[config.mk]
export PLATFORM = asap7
export DESIGN_NAME = incr_skid_stage
export DESIGN_NICKNAME = d
export VERILOG_FILES = /design/src/rtl/incr_skid_stage.sv
export SDC_FILE = /design/constraint.sdc
export NUM_CORES = 1
export LEC_CHECK = 0
export BUFFER_PORTS_ARGS = -buffer_cell BUFx2_ASAP7_75t_R
export CORE_MARGIN = 1.2
export CORE_UTILIZATION = 35
export CORNER = TC
export DETAILED_ROUTE_END_ITERATION = 6
export GPL_TIMING_DRIVEN = 1
export SYNTH_ARGS = -nofsm -noshare
export SYNTH_HDL_FRONTEND = slang
export SYNTH_SLANG_ARGS = --single-unit
[constraint.sdc]
# times in ps, capacitances in fF
create_clock -name clk -period 250 [get_ports clk]
set_input_delay 75 -clock clk [delete_from_list [all_inputs] [get_ports clk]]
set_output_delay 75 -clock clk [all_outputs]
set_load 0.5 [all_outputs]
[src/rtl/incr_skid_stage.sv]
// Purpose: registered +1 stage with a 2-entry skid buffer and a bounded input run (LIMIT transfers).
// Latency: 1 cycle (sample accepted at edge N is on out_data after edge N); 1 sample/cycle under out_ready=1.
// Backpressure: in_ready is driven by registers only (low when both entries are full or the run is done).
// Optional: define INCR_SKID_SATURATE_EN to saturate at 2**W-1 instead of wrapping to 0.
module incr_skid_stage #(
    parameter int W     = 4,
    parameter int LIMIT = 5,
    parameter int CW    = 8
) (
    input  logic          clk,
    input  logic          rst_n,
    input  logic          in_valid,
    output logic          in_ready,
    input  logic [W-1:0]  in_data,
    output logic          out_valid,
    input  logic          out_ready,
    output logic [W-1:0]  out_data,
    output logic          out_wrap,
    output logic [CW-1:0] xfer_cnt,
    output logic          done
);

    localparam logic [1:0] ST_EMPTY = 2'd0;
    localparam logic [1:0] ST_ONE   = 2'd1;
    localparam logic [1:0] ST_TWO   = 2'd2;

    logic [1:0]   state;
    logic [W-1:0] main_data;
    logic         main_wrap;
    logic [W-1:0] skid_data;
    logic         skid_wrap;
    logic [W-1:0] inc_data;
    logic         inc_wrap;
    logic         in_hs;
    logic         out_hs;

    // Both ready and valid come straight from state registers, so no
    // combinational path exists from out_ready to in_ready.
    assign in_ready  = (state != ST_TWO) && !done;
    assign out_valid = (state != ST_EMPTY);
    assign out_data  = main_data;
    assign out_wrap  = main_wrap;
    assign in_hs     = in_valid && in_ready;
    assign out_hs    = out_valid && out_ready;

    // Increment at acceptance; the output side only ever replays stored pairs.
    always_comb begin
        inc_wrap = (in_data == {W{1'b1}});
`ifdef INCR_SKID_SATURATE_EN
        inc_data = inc_wrap ? in_data : in_data + W'(1);
`else
        inc_data = in_data + W'(1);
`endif
    end

    // Occupancy FSM: main entry drives the outputs, skid catches the sample
    // that arrives while main is stalled.
    always_ff @(posedge clk or negedge rst_n) begin
        if (!rst_n) begin
            state     <= ST_EMPTY;
            main_data <= '0;
            main_wrap <= 1'b0;
            skid_data <= '0;
            skid_wrap <= 1'b0;
        end else begin
            case (state)
                ST_EMPTY: begin
                    if (in_hs) begin
                        main_data <= inc_data;
                        main_wrap <= inc_wrap;
                        state     <= ST_ONE;
                    end
                end
                ST_ONE: begin
                    case ({in_hs, out_hs})
                        2'b10: begin
                            skid_data <= inc_data;
                            skid_wrap <= inc_wrap;
                            state     <= ST_TWO;
                        end
                        2'b01: begin
                            state <= ST_EMPTY;
                        end
                        2'b11: begin
                            main_data <= inc_data;
                            main_wrap <= inc_wrap;
                        end
                        default: begin
                        end
                    endcase
                end
                ST_TWO: begin
                    if (out_hs) begin
                        main_data <= skid_data;
                        main_wrap <= skid_wrap;
                        state     <= ST_ONE;
                    end
                end
                default: begin
                    state <= ST_EMPTY;
                end
            endcase
        end
    end

    // Transfer counter; done latches on the edge the count reaches LIMIT and
    // closes the input until reset.
    always_ff @(posedge clk or negedge rst_n) begin
        if (!rst_n) begin
            xfer_cnt <= '0;
            done     <= 1'b0;
        end else if (in_hs) begin
            xfer_cnt <= xfer_cnt + CW'(1);
            if ((xfer_cnt + CW'(1)) == CW'(LIMIT)) begin
                done <= 1'b1;
            end
        end
    end

endmodule

# Word-level counts from Yosys, hierarchy flattened
# Cells that the tools add are included.
[word_totals]
output_inout_bits = 16
wordCells = 44
regBits = 21
inputBits = 8
[classes]
eq_ne = 12
n_addsub = 2
n_mux = 12
reduce_logical = 11
[ops]
columns = ["op", "count"]
rows = [
  ["two-way mux 4 bit", 3],
  ["case mux 4 bit (3 select lines)", 1],
  ["adder 8 x 1 -> 8 bit (second input constant)", 1],
  ["equality test 8 x 3 -> 1 bit (second input constant)", 1],
  ["equality test 2 bit (second input constant)", 3],
  ["inequality test 2 bit (second input constant)", 3],
  ["case mux 2 bit (3 select lines)", 1],
  ["adder 4 x 1 -> 4 bit (second input constant)", 1],
  ["equality test 2 x 1 -> 1 bit (second input constant)", 2],
  ["equality test 4 bit (second input constant)", 1],
  ["two-way mux 2 bit", 2],
  ["case mux 2 bit (2 select lines)", 1],
  ["AND reduction 2 bit", 2],
  ["AND reduction 4 bit", 1],
  ["logical AND 1 bit", 3],
  ["two-way mux 1 bit", 3],
  ["inequality test 3 x 2 -> 1 bit (second input constant)", 1],
  ["case mux 1 bit (3 select lines)", 1],
  ["AND reduction 3 bit", 1],
  ["nonzero test 3 bit", 1],
  ["zero test 2 bit", 1],
  ["inequality test 2 x 1 -> 1 bit (second input constant)", 1],
  ["nonzero test 2 bit", 1],
  ["zero test 1 bit", 1],
]

# Logic depth before layout (Yosys ltp)
# Gate-level depths: netlist of the first run.
[depth]
ltp_word = 6
mapped_depth = 5
ltp_nobuf = 4

# Worst setup path before layout of the first run
# No wires, ideal clock.
[synth_timing]
path_type = "register to output"
start = "register state[0]"
end = "output in_ready"
stages_incl_launch_ff = 4
arrival_time_ps = 159.7
required_time_ps = 175.0
path_slack_ps = 15.3
n_path_buf = 1
cell_sequence = "DFFASRHQNx1 -> BUFx3 -> NAND2x1 -> AND2x2"
[synth_between]
elab_chain_len = 2
[synth_lines]
columns = ["element", "line", "source"]
rows = [
  ["start: declaration", "27", "logic [1:0] state;"],
  ["start signal: assignment", "60", "state <= ST_EMPTY;"],
  ["start signal: assignment", "71", "state <= ST_ONE;"],
  ["start signal: assignment", "79", "state <= ST_TWO;"],
  ["inequality test 2 bit", "39", "assign in_ready = (state != ST_TWO) && !done;"],
  ["logical AND 1 bit", "39", ""],
  ["end: declaration", "13", "output logic in_ready,"],
]
# Every way passes these cells.

# Worst setup path after layout of the first run
[layout_timing]
start = "register state[1]"
end = "output in_ready"
# The elaborated chain is that of the path after synthesis.

==> results of run 1 <==
-- per-layer routing --
layer	track usage [%]	vias to the layer above	share of wire, %
M1	-	493	-
M3	10.3	50	51
M4	0.746	21	3.9
M2	9.92	695	38
M7	0	-	0
M6	0	0	0
M5	2.81	0	6.6
-- kinds of logic after synthesis --
group	Yosys count	synth area share, %
flops	21	46.9
compound gates	25	16.4
xor+xnor	9	8.76
other cells	1	0.258
buf+inv	18	5.41
simple gates	41	22.3
-- sequential cells by signal (all words and copies together) (netlist names) --
| register | count |
|---|---|
| xfer_cnt | 8 |
| out_data | 4 |
| skid_data | 4 |
| state | 2 |
| done | 1 |
| out_wrap | 1 |
| skid_wrap | 1 |
-- power by group --
| part | switching, W | total, W | internal (W) |
|---|---|---|---|
| logic | 0.000138 | 0.000322 | 0.000184 |
| clock network | 0.0000296 | 0.0000459 | 0.0000164 |
| registers | 0.0000352 | 0.000197 | 0.000161 |
| total | 0.000203 | 0.000564 | 0.000361 |
-- through the flow --
stage / std cells / hold slack [ps] / area (um^2) / total power (W) / worst slack, ps
floorplan: 135 / 53.8 / 17.8 / 0.000367 / 15.3
global placement: 215 / 57.5 / 21.6 / 0.000451 / 14.8
finish: 232 / 33.9 / 23.8 / 0.000564 / -12.6
global route: 232 / 33.3 / 23.8 / 0.000590 / -21.5
detailed placement: 215 / 58.3 / 21.6 / 0.000455 / 11.1
CTS: 224 / 34.0 / 22.5 / 0.000517 / -13.5
-- synthesized netlist by cell type (all sizes together) --
cell type	n
OA21	2
OR4	1
AOI211	1
OR5	2
AO31	1
AND4	3
NAND2	4
XNOR2	9
AND2	10
AOI21	5
AO21	10
TIEHI	1
DFFASRHQN	21
OAI21	6
INV	16
OR3	6
AND3	11
NOR2	4
BUF	2
-- worst paths after layout --
path,startpoint,endpoint
setup / recovery,state[1]$_DFFE_PN0P_,in_ready
hold / removal,rst_n,skid_data[3]$_DFFE_PN0P_
setup reg to reg,state[0]$_DFFE_PN0P_,skid_wrap$_DFFE_PN0P_
hold reg to reg,skid_data[0]$_DFFE_PN0P_,skid_data[0]$_DFFE_PN0P_
max in group asynchronous,rst_n,out_data[1]$_DFFE_PN0P_
min in group clk,out_ready,state[1]$_DFFE_PN0P_
-- final cells by class --
| class | count | area [um^2] |
|---|---|---|
| tie | 21 | 0.919 |
| sequential | 21 | 7.96 |
| timing repair buffer | 45 | 3.98 |
| inverter | 16 | 0.802 |
| multi-input combinational | 75 | 8.40 |
| tap | 50 | 1.46 |
| fill | 251 | 22.8 |
| clock buffer | 4 | 0.292 |
-- repair_timing --
item / CTS / global route
endpoints found under the setup margin: 4 / 20
pin swaps: 4 / 4
resized for setup: 4 / 14
setup buffers: 6 / 8
==> results.yml, run 1 <==
detailed_routing:
  drt-m2-wl_um: 126
  routedWlPerCell_um: 1.43
  drt_iter0_drc: 20
  wl_m3_um: 170
  wirelength_um: 332
  vias: 1259
  wl_m4_um: 13
  viasPerCell: 5.43
  drc: 0
  detail-route-antenna-nets: 0
  drtPass1Iterations: 3
setup_path:
  path_buf_inv: 2
  crit_chain: "INVx5 -> NAND2x2 -> AND2x2 -> BUFx3"
  worst-endpoint-arrival_ps: 188
  worstSetupEndpointType: "output pin"
  cp_num_cells: 4
  regToRegSetupSlack_ps: -5
  cpMaxStageDelayCell: "DFFASRHQNx1"
  reg2regPathDepth: 8
  startpoint_type: "flip-flop"
  crit_type: "flip-flop to output pin"
  crit_fanout: 2
  critPathTopFamily: "flip-flops"
  slowest_delay_ps: 80
  required_ps: 175
power:
  ir_worst_vdd_v: 0.00397
  p_per_area_mw_per_mm2: 23700
  power.leakage_nw: 17.2
final_layout:
  antenna_cells: 0
  final_util_pct: 51.0
  fin_nets: 191
  layout_common_cells: "25 x BUFx2, 21 x DFFASRHQNx1, 21 x TIEHIx1"
  layout_commonest_cell: "BUFx2"
  syn_to_final_growth_pct: 40.3
  drive_above_1_share_pct: 42.9
floorplan:
  die_w_um: 9.36
  dieArea_um2: 87.7
  core_um2: 46.7
  num_rows: 25
  die_h_um: 9.36
  pin_count: 24
  initial_core_util_pct: 36.4
run:
  max-cap-violations: 0
sta:
  layout_setup_ws_ps: -12.6
  fin_crit_sh_pct: 105
  finalMaxSlewViolations: 0
  grt_setup_unrepaired: "yes"
  finalSetupTns_ps: -39.5
  tightest_slew_ps: 92.6
  hold_viol_final: 0
  fin_crit_ps: 263
  finClkSkew_ps: 3.90
  finalSetupViolations: 8
  slew_headroom_pct: 71.1
  fmax_mhz: 3810
clock_tree:
  clk_pin_slew_worst_paths_ps: 35
  tritoncts: "done"
  cts.path.max_buffers: 2
  htreeDepth: 1
  root_buffer: "BUFx2"
  clock_sinks: 21
  insertion_delay_ps: 47
  cts_buffers: 3
  cts_hold_buf: 0
yosys:
  synth-seq-cells: 21
  synth.cell_area_um2: 17.0
  synth_top_area_cell: "DFFASRHQNx1"
  synth_area_per_cell_um2: 0.148
  netlist_instances: 115
  synth_top_area_share_pct: 46.9
  synth_warnings: 1
  ys_seq_area_share_pct: 46.9
  yosys-top-cells-area: "DFFASRHQNx1 47%, AND3x1 5.7%, XNOR2x2 5.7%"
  synth.distinct_cells: 25
grt:
  grt_pass1_wl_um: 551
  first_global_vias: 1244
  overflow: 0
  grt_usage_pct: 4.90
  grt_max_degree: 22
worst_hold_path:
  hold_path.class: "primary input to asynchronous set/reset pin"
outcome:
  outcome: "finished with violations"
  violations: "negative setup slack"
placed_design:
  finalWeightedCongestion: 0.528
  port_buffers: 23
  post-dp-hpwl_um: 252
No activity file was read; power rests on OpenSTA's default activity.
==> inputs of run 2 (changes only) <==
--- a/config.mk
+++ b/config.mk
@@ -7,7 +7,7 @@
 export LEC_CHECK = 0
 export BUFFER_PORTS_ARGS = -buffer_cell BUFx2_ASAP7_75t_R
 export CORE_MARGIN = 1.2
-export CORE_UTILIZATION = 35
+export CORE_UTILIZATION = 41
 export CORNER = TC
 export DETAILED_ROUTE_END_ITERATION = 6
 export GPL_TIMING_DRIVEN = 1
==> run 2 against run 1 <==
  * The flow still finishes with violations (negative setup slack)
  * Total power is 3.1% lower
  * Combinational power down 6%
  * Sequential share of layout area rose by 0.82 points
==> results.yml, run 2 (same netlist as run 1, synthesis figures left out) <==
sta:
  hold_viol_final: 0
  grt_setup_unrepaired: "yes"
  fin_crit_ps: 264
  finalMaxSlewViolations: 0
  fin_crit_sh_pct: 106
  finalSetupViolations: 7
  layout_setup_ws_ps: -14.4
  fmax_mhz: 3780
  tightest_slew_ps: 91.9
  finClkSkew_ps: 3.83
  slew_headroom_pct: 71.3
  hold_slack_ps: 31.5
  finalSetupTns_ps: -36.4
grt:
  grt_pass1_wl_um: 550
  grt_usage_pct: 5.54
  grt_max_degree: 22
  first_global_vias: 1224
  overflow: 0
detailed_routing:
  drc: 0
  vias: 1282
  drt_iter0_drc: 45
  wl_m4_um: 24
  wirelength_um: 340
  wl_m3_um: 171
  viasPerCell: 5.65
  drt-m2-wl_um: 128
  drtPass1Iterations: 2
  detail-route-antenna-nets: 0
  routedWlPerCell_um: 1.50
placed_design:
  port_buffers: 23
  dp.cells: 211
  finalWeightedCongestion: 0.474
  post-dp-hpwl_um: 252
final_layout:
  layout_common_cells: "25 x BUFx2, 21 x DFFASRHQNx1, 21 x TIEHIx1"
  fin_nets: 190
  drive_above_1_share_pct: 40.9
  syn_to_final_growth_pct: 36.9
  stdcell_count: 227
  final_util_pct: 58.7
  antenna_cells: 0
  largest_register_ffs: 8
  largest-register: "xfer_cnt"
  layout_commonest_cell: "BUFx2"
floorplan:
  pin_count: 24
  die_w_um: 8.83
  core_um2: 39.6
  die_h_um: 8.83
  num_rows: 23
  initial_core_util_pct: 42.9
  dieArea_um2: 78.0
run:
  max-cap-violations: 0
setup_path:
  crit_chain: "INVx5 -> NAND2x2 -> AND2x2 -> BUFx3"
  reg2regPathDepth: 6
  reg2reg_to: "out_data[0]$_DFFE_PN0P_"
  worst-endpoint-arrival_ps: 189
  startpoint_type: "flip-flop"
  crit_type: "flip-flop to output pin"
  crit_fanout: 2
  cpMaxStageDelayCell: "DFFASRHQNx1"
  worstSetupEndpointType: "output pin"
  r2r_start: "state[0]$_DFFE_PN0P_"
  regToRegSetupSlack_ps: -3
  required_ps: 175
  slowest_delay_ps: 80
clock_tree:
  cts_buffers: 3
  clock_sinks: 21
  htreeDepth: 1
  cts.path.max_buffers: 2
  clk_pin_slew_worst_paths_ps: 37
  insertion_delay_ps: 47
  root_buffer: "BUFx2"
  tritoncts: "done"
power:
  p_per_area_mw_per_mm2: 23500
  ir_worst_vdd_v: 0.00633
  power.leakage_nw: 16.4
outcome:
  violations: "negative setup slack"
  outcome: "finished with violations"
worst_hold_path:
  hold_path.class: "primary input to asynchronous set/reset pin"
-- run 2: worst max-delay path by stage --
stage / from / end / slack, ps / cells past startpoint
final: state[1]$_DFFE_PN0P_ / in_ready / -14 / 4
after global routing: state[1]$_DFFE_PN0P_ / in_ready / -24 / 4
after CTS: state[1]$_DFFE_PN0P_ / in_ready / -14 / 4
after detailed placement: in_valid / xfer_cnt[4]$_DFFE_PN0P_ / 10 / 5
after global placement: in_valid / xfer_cnt[4]$_DFFE_PN0P_ / 14 / 5
after floorplan: state[0]$_DFFE_PN0P_ / in_ready / 15 / 3
-- run 2: per-stage QoR --
stage / power, W / worst slack [ps] / instance area (um^2)
2_1_floorplan: 0.000367 / 15.3 / 17.8
3_3_place_gp: 0.000453 / 14.5 / 21.5
3_5_place_dp: 0.000457 / 10.3 / 21.5
4_1_cts: 0.000523 / -14.5 / 22.5
5_1_grt: 0.000572 / -23.9 / 23.2
6_report: 0.000547 / -14.4 / 23.2
-- run 2: critical path, delay by kind of cell (launching register included) --
kind / cells / cell delay [ps]
simple gates: 2 / 30
flops: 1 / 80
buf+inv: 2 / 31
-- run 2: report_power, final --
group | internal [W] | switching [W] | leakage [nW] | total [W]
logic | 0.000169 | 0.000135 | 12.5 | 0.000304
clock network | 0.0000164 | 0.0000309 | 0.273 | 0.0000473
registers | 0.000161 | 0.0000337 | 3.67 | 0.000195
-- run 2: layer usage --
metal  up-vias  GRT usage (%)  part of all wire, %
M7           -              0                    0
M6           0              0                    0
M5           0           2.32                  4.4
M4          19           1.80                  7.1
M3          60           11.0                   50
M2         713           12.0                   38
M1         490              -                    -
-- run 2: what timing repair did --
action	in CTS	in global routing
setup endpoints to repair	4	16
gates cloned	0	0
resized for setup	6	4
hold buffers	0	0
pin swaps	3	5
setup buffers	7	6
-- run 2: cell type report --
type	instances	area [um^2]
clock buffer	4	0.292
fill	234	16.3
inverter	16	0.758
multi-input combinational	75	8.28
sequential	21	7.96
tap	46	1.34
tie	21	0.919
timing repair buffer	44	3.69
==> inputs of run 3 (changes only) <==
--- a/config.mk
+++ b/config.mk
@@ -7,10 +7,12 @@
 export LEC_CHECK = 0
 export BUFFER_PORTS_ARGS = -buffer_cell BUFx2_ASAP7_75t_R
 export CORE_MARGIN = 1.2
-export CORE_UTILIZATION = 41
+export CORE_UTILIZATION = 45
 export CORNER = TC
 export DETAILED_ROUTE_END_ITERATION = 6
+export GPL_ROUTABILITY_DRIVEN = 0
 export GPL_TIMING_DRIVEN = 1
+export PLACE_DENSITY = 0.68
 export SYNTH_ARGS = -nofsm -noshare
 export SYNTH_HDL_FRONTEND = slang
 export SYNTH_SLANG_ARGS = --single-unit
==> run 3 against run 2 <==
  * The run still ends with negative setup slack unresolved
  * Worst setup slack gained 2.3 ps
  * Utilization grew 4.7 points
  * Final area fell by 1.9%
  * First-iteration DRC count down 82%
  * Register-to-register slack better by 3 ps
  * Critical path depth did not move
  * Wire length is 5.6% lower
  * Clock-buffer cell count is the same
  * Sequential share of layout area up 0.66 points
  * Clock power down 4%
  * Hold slack got worse by 0.75 ps
  * Critical path type unchanged
  * Critical endpoint unchanged
==> results.yml, run 3 (same netlist as run 1, synthesis figures left out) <==
setup_path:
  reg2regPathDepth: 6
  worstSetupEndpointType: "output pin"
  r2r_start: "state[0]$_DFFE_PN0P_"
  reg2reg_to: "out_data[1]$_DFFE_PN0P_"
  regToRegSetupSlack_ps: -0.3
  crit_fanout: 2
  cpMaxStageDelayCell: "DFFASRHQNx1"
  crit_type: "flip-flop to output pin"
  slowest_delay_ps: 80
  crit_chain: "INVx5 -> NAND2x2 -> AND2x2 -> BUFx3"
  worst-endpoint-arrival_ps: 187
  startpoint_type: "flip-flop"
  required_ps: 175
grt:
  grt_usage_pct: 5.91
  overflow: 0
  grt_max_degree: 22
  grt_pass1_wl_um: 526
  first_global_vias: 1186
clock_tree:
  cts.path.max_buffers: 2
  cts_hold_buf: 0
  clock_sinks: 21
  insertion_delay_ps: 47
  clk_pin_slew_worst_paths_ps: 35
  cts_buffers: 3
  htreeDepth: 1
  root_buffer: "BUFx2"
  tritoncts: "done"
sta:
  fin_crit_sh_pct: 105
  fin_crit_ps: 262
  finalSetupViolations: 3
  finClkSkew_ps: 4.13
  fmax_mhz: 3810
  slew_headroom_pct: 71.3
  grt_setup_unrepaired: "yes"
  hold_viol_final: 0
  layout_setup_ws_ps: -12.1
  tightest_slew_ps: 91.9
  finalSetupTns_ps: -24.0
  finalMaxSlewViolations: 0
final_layout:
  final_util_pct: 63.5
  syn_to_final_growth_pct: 34.4
  final_area_um2: 22.8
  largest_register_ffs: 8
  fin_nets: 185
  largest-register: "xfer_cnt"
  layout_common_cells: "25 x BUFx2, 21 x DFFASRHQNx1, 21 x TIEHIx1"
  nFillCells: 205
  drive_above_1_share_pct: 40.3
  layout_commonest_cell: "BUFx2"
  antenna_cells: 0
detailed_routing:
  routedWlPerCell_um: 1.46
  wl_m4_um: 24
  wl_m3_um: 158
  viasPerCell: 5.63
  drt-m2-wl_um: 117
  drc: 0
  vias: 1239
  dr.max_layer_used: "M5"
  wirelength_um: 321
  drt_iter0_drc: 8
  detail-route-antenna-nets: 0
  drtPass1Iterations: 2
placed_design:
  post-dp-hpwl_um: 248
  port_buffers: 23
  dpl-instance-area_um2: 21.3
  dp_slack_ps: 9.96
worst_hold_path:
  hold_path.class: "primary input to asynchronous set/reset pin"
floorplan:
  pin_count: 24
  core_um2: 35.9
  dieArea_um2: 72.9
  num_rows: 22
  die_h_um: 8.54
  die_w_um: 8.54
  initial_core_util_pct: 47.2
power:
  p_per_area_mw_per_mm2: 23400
  p_total_w: 0.000534
  ir_worst_vdd_v: 0.00515
  power.leakage_nw: 15.9
outcome:
  outcome: "finished with violations"
  violations: "negative setup slack"
run:
  max-cap-violations: 0
-- run 3: cell types whose count changed in the layout (fill, tap and decap cells not counted) --
cell | before | now
AND2x2 | 9 | 8
AND2x4 | 1 | 2
AND3x1 | 11 | 10
AND3x2 | 0 | 1
BUFx3 | 20 | 16
BUFx4f | 1 | 0
INVx1 | 15 | 14
INVx2 | 0 | 1
-- run 3: where the power goes --
| group | leakage [nW] | internal (W) | switching, W |
|---|---|---|---|
| combinational | 11.9 | 0.000160 | 0.000131 |
| clock | 0.273 | 0.0000164 | 0.0000290 |
| sequential | 3.67 | 0.000161 | 0.0000355 |
| total | 15.9 | 0.000338 | 0.000196 |
-- run 3: worst max-delay path by stage --
stage                               from                      end  slack, ps  cells past startpoint
finish              state[1]$_DFFE_PN0P_                 in_ready        -12                      4
global route        state[1]$_DFFE_PN0P_                 in_ready        -20                      4
CTS                 state[1]$_DFFE_PN0P_                 in_ready        -14                      4
detailed placement              in_valid  out_data[1]$_DFFE_PN0P_         10                      5
global placement                in_valid  xfer_cnt[4]$_DFFE_PN0P_         14                      5
floorplan           state[0]$_DFFE_PN0P_                 in_ready         15                      3
-- run 3: layout make-up --
cell class,count,area (um^2),area share (%)
clock buffers,4,0.292,1.28
inverters,16,0.773,3.39
multi-input cells,75,8.35,36.6
flip-flops and latches,21,7.96,34.9
well taps,44,1.28,5.63
tie cells,21,0.919,4.03
repair buffers,39,3.22,14.1
-- run 3: metrics by stage --
| stage | instances | hold slack [ps] |
|---|---|---|
| 2_1_floorplan | 135 | 53.8 |
| 3_3_place_gp | 207 | 57.2 |
| 3_5_place_dp | 207 | 57.1 |
| 4_1_cts | 215 | 32.9 |
| 5_1_grt | 220 | 30.1 |
| 6_report | 220 | 30.7 |
-- run 3: layer usage --
layer	track usage, %	vias to the layer above
M1	-	479
M3	11.5	63
M2	12.5	679
M5	3.07	0
M6	0	0
M7	0	-
M4	1.88	18
-- run 3: repair_timing --
item,4_1_cts,5_1_grt
gates cloned,0,0
pin swaps,2,7
resized for setup,4,8
endpoints found under the setup margin,4,17
setup buffers,5,5
-- run 3: worst max-delay path: cells and delay by family, from the launching register on --
kind	cells	cell delay (ps)
flops	1	80
buf+inv	2	31
simple gates	2	29
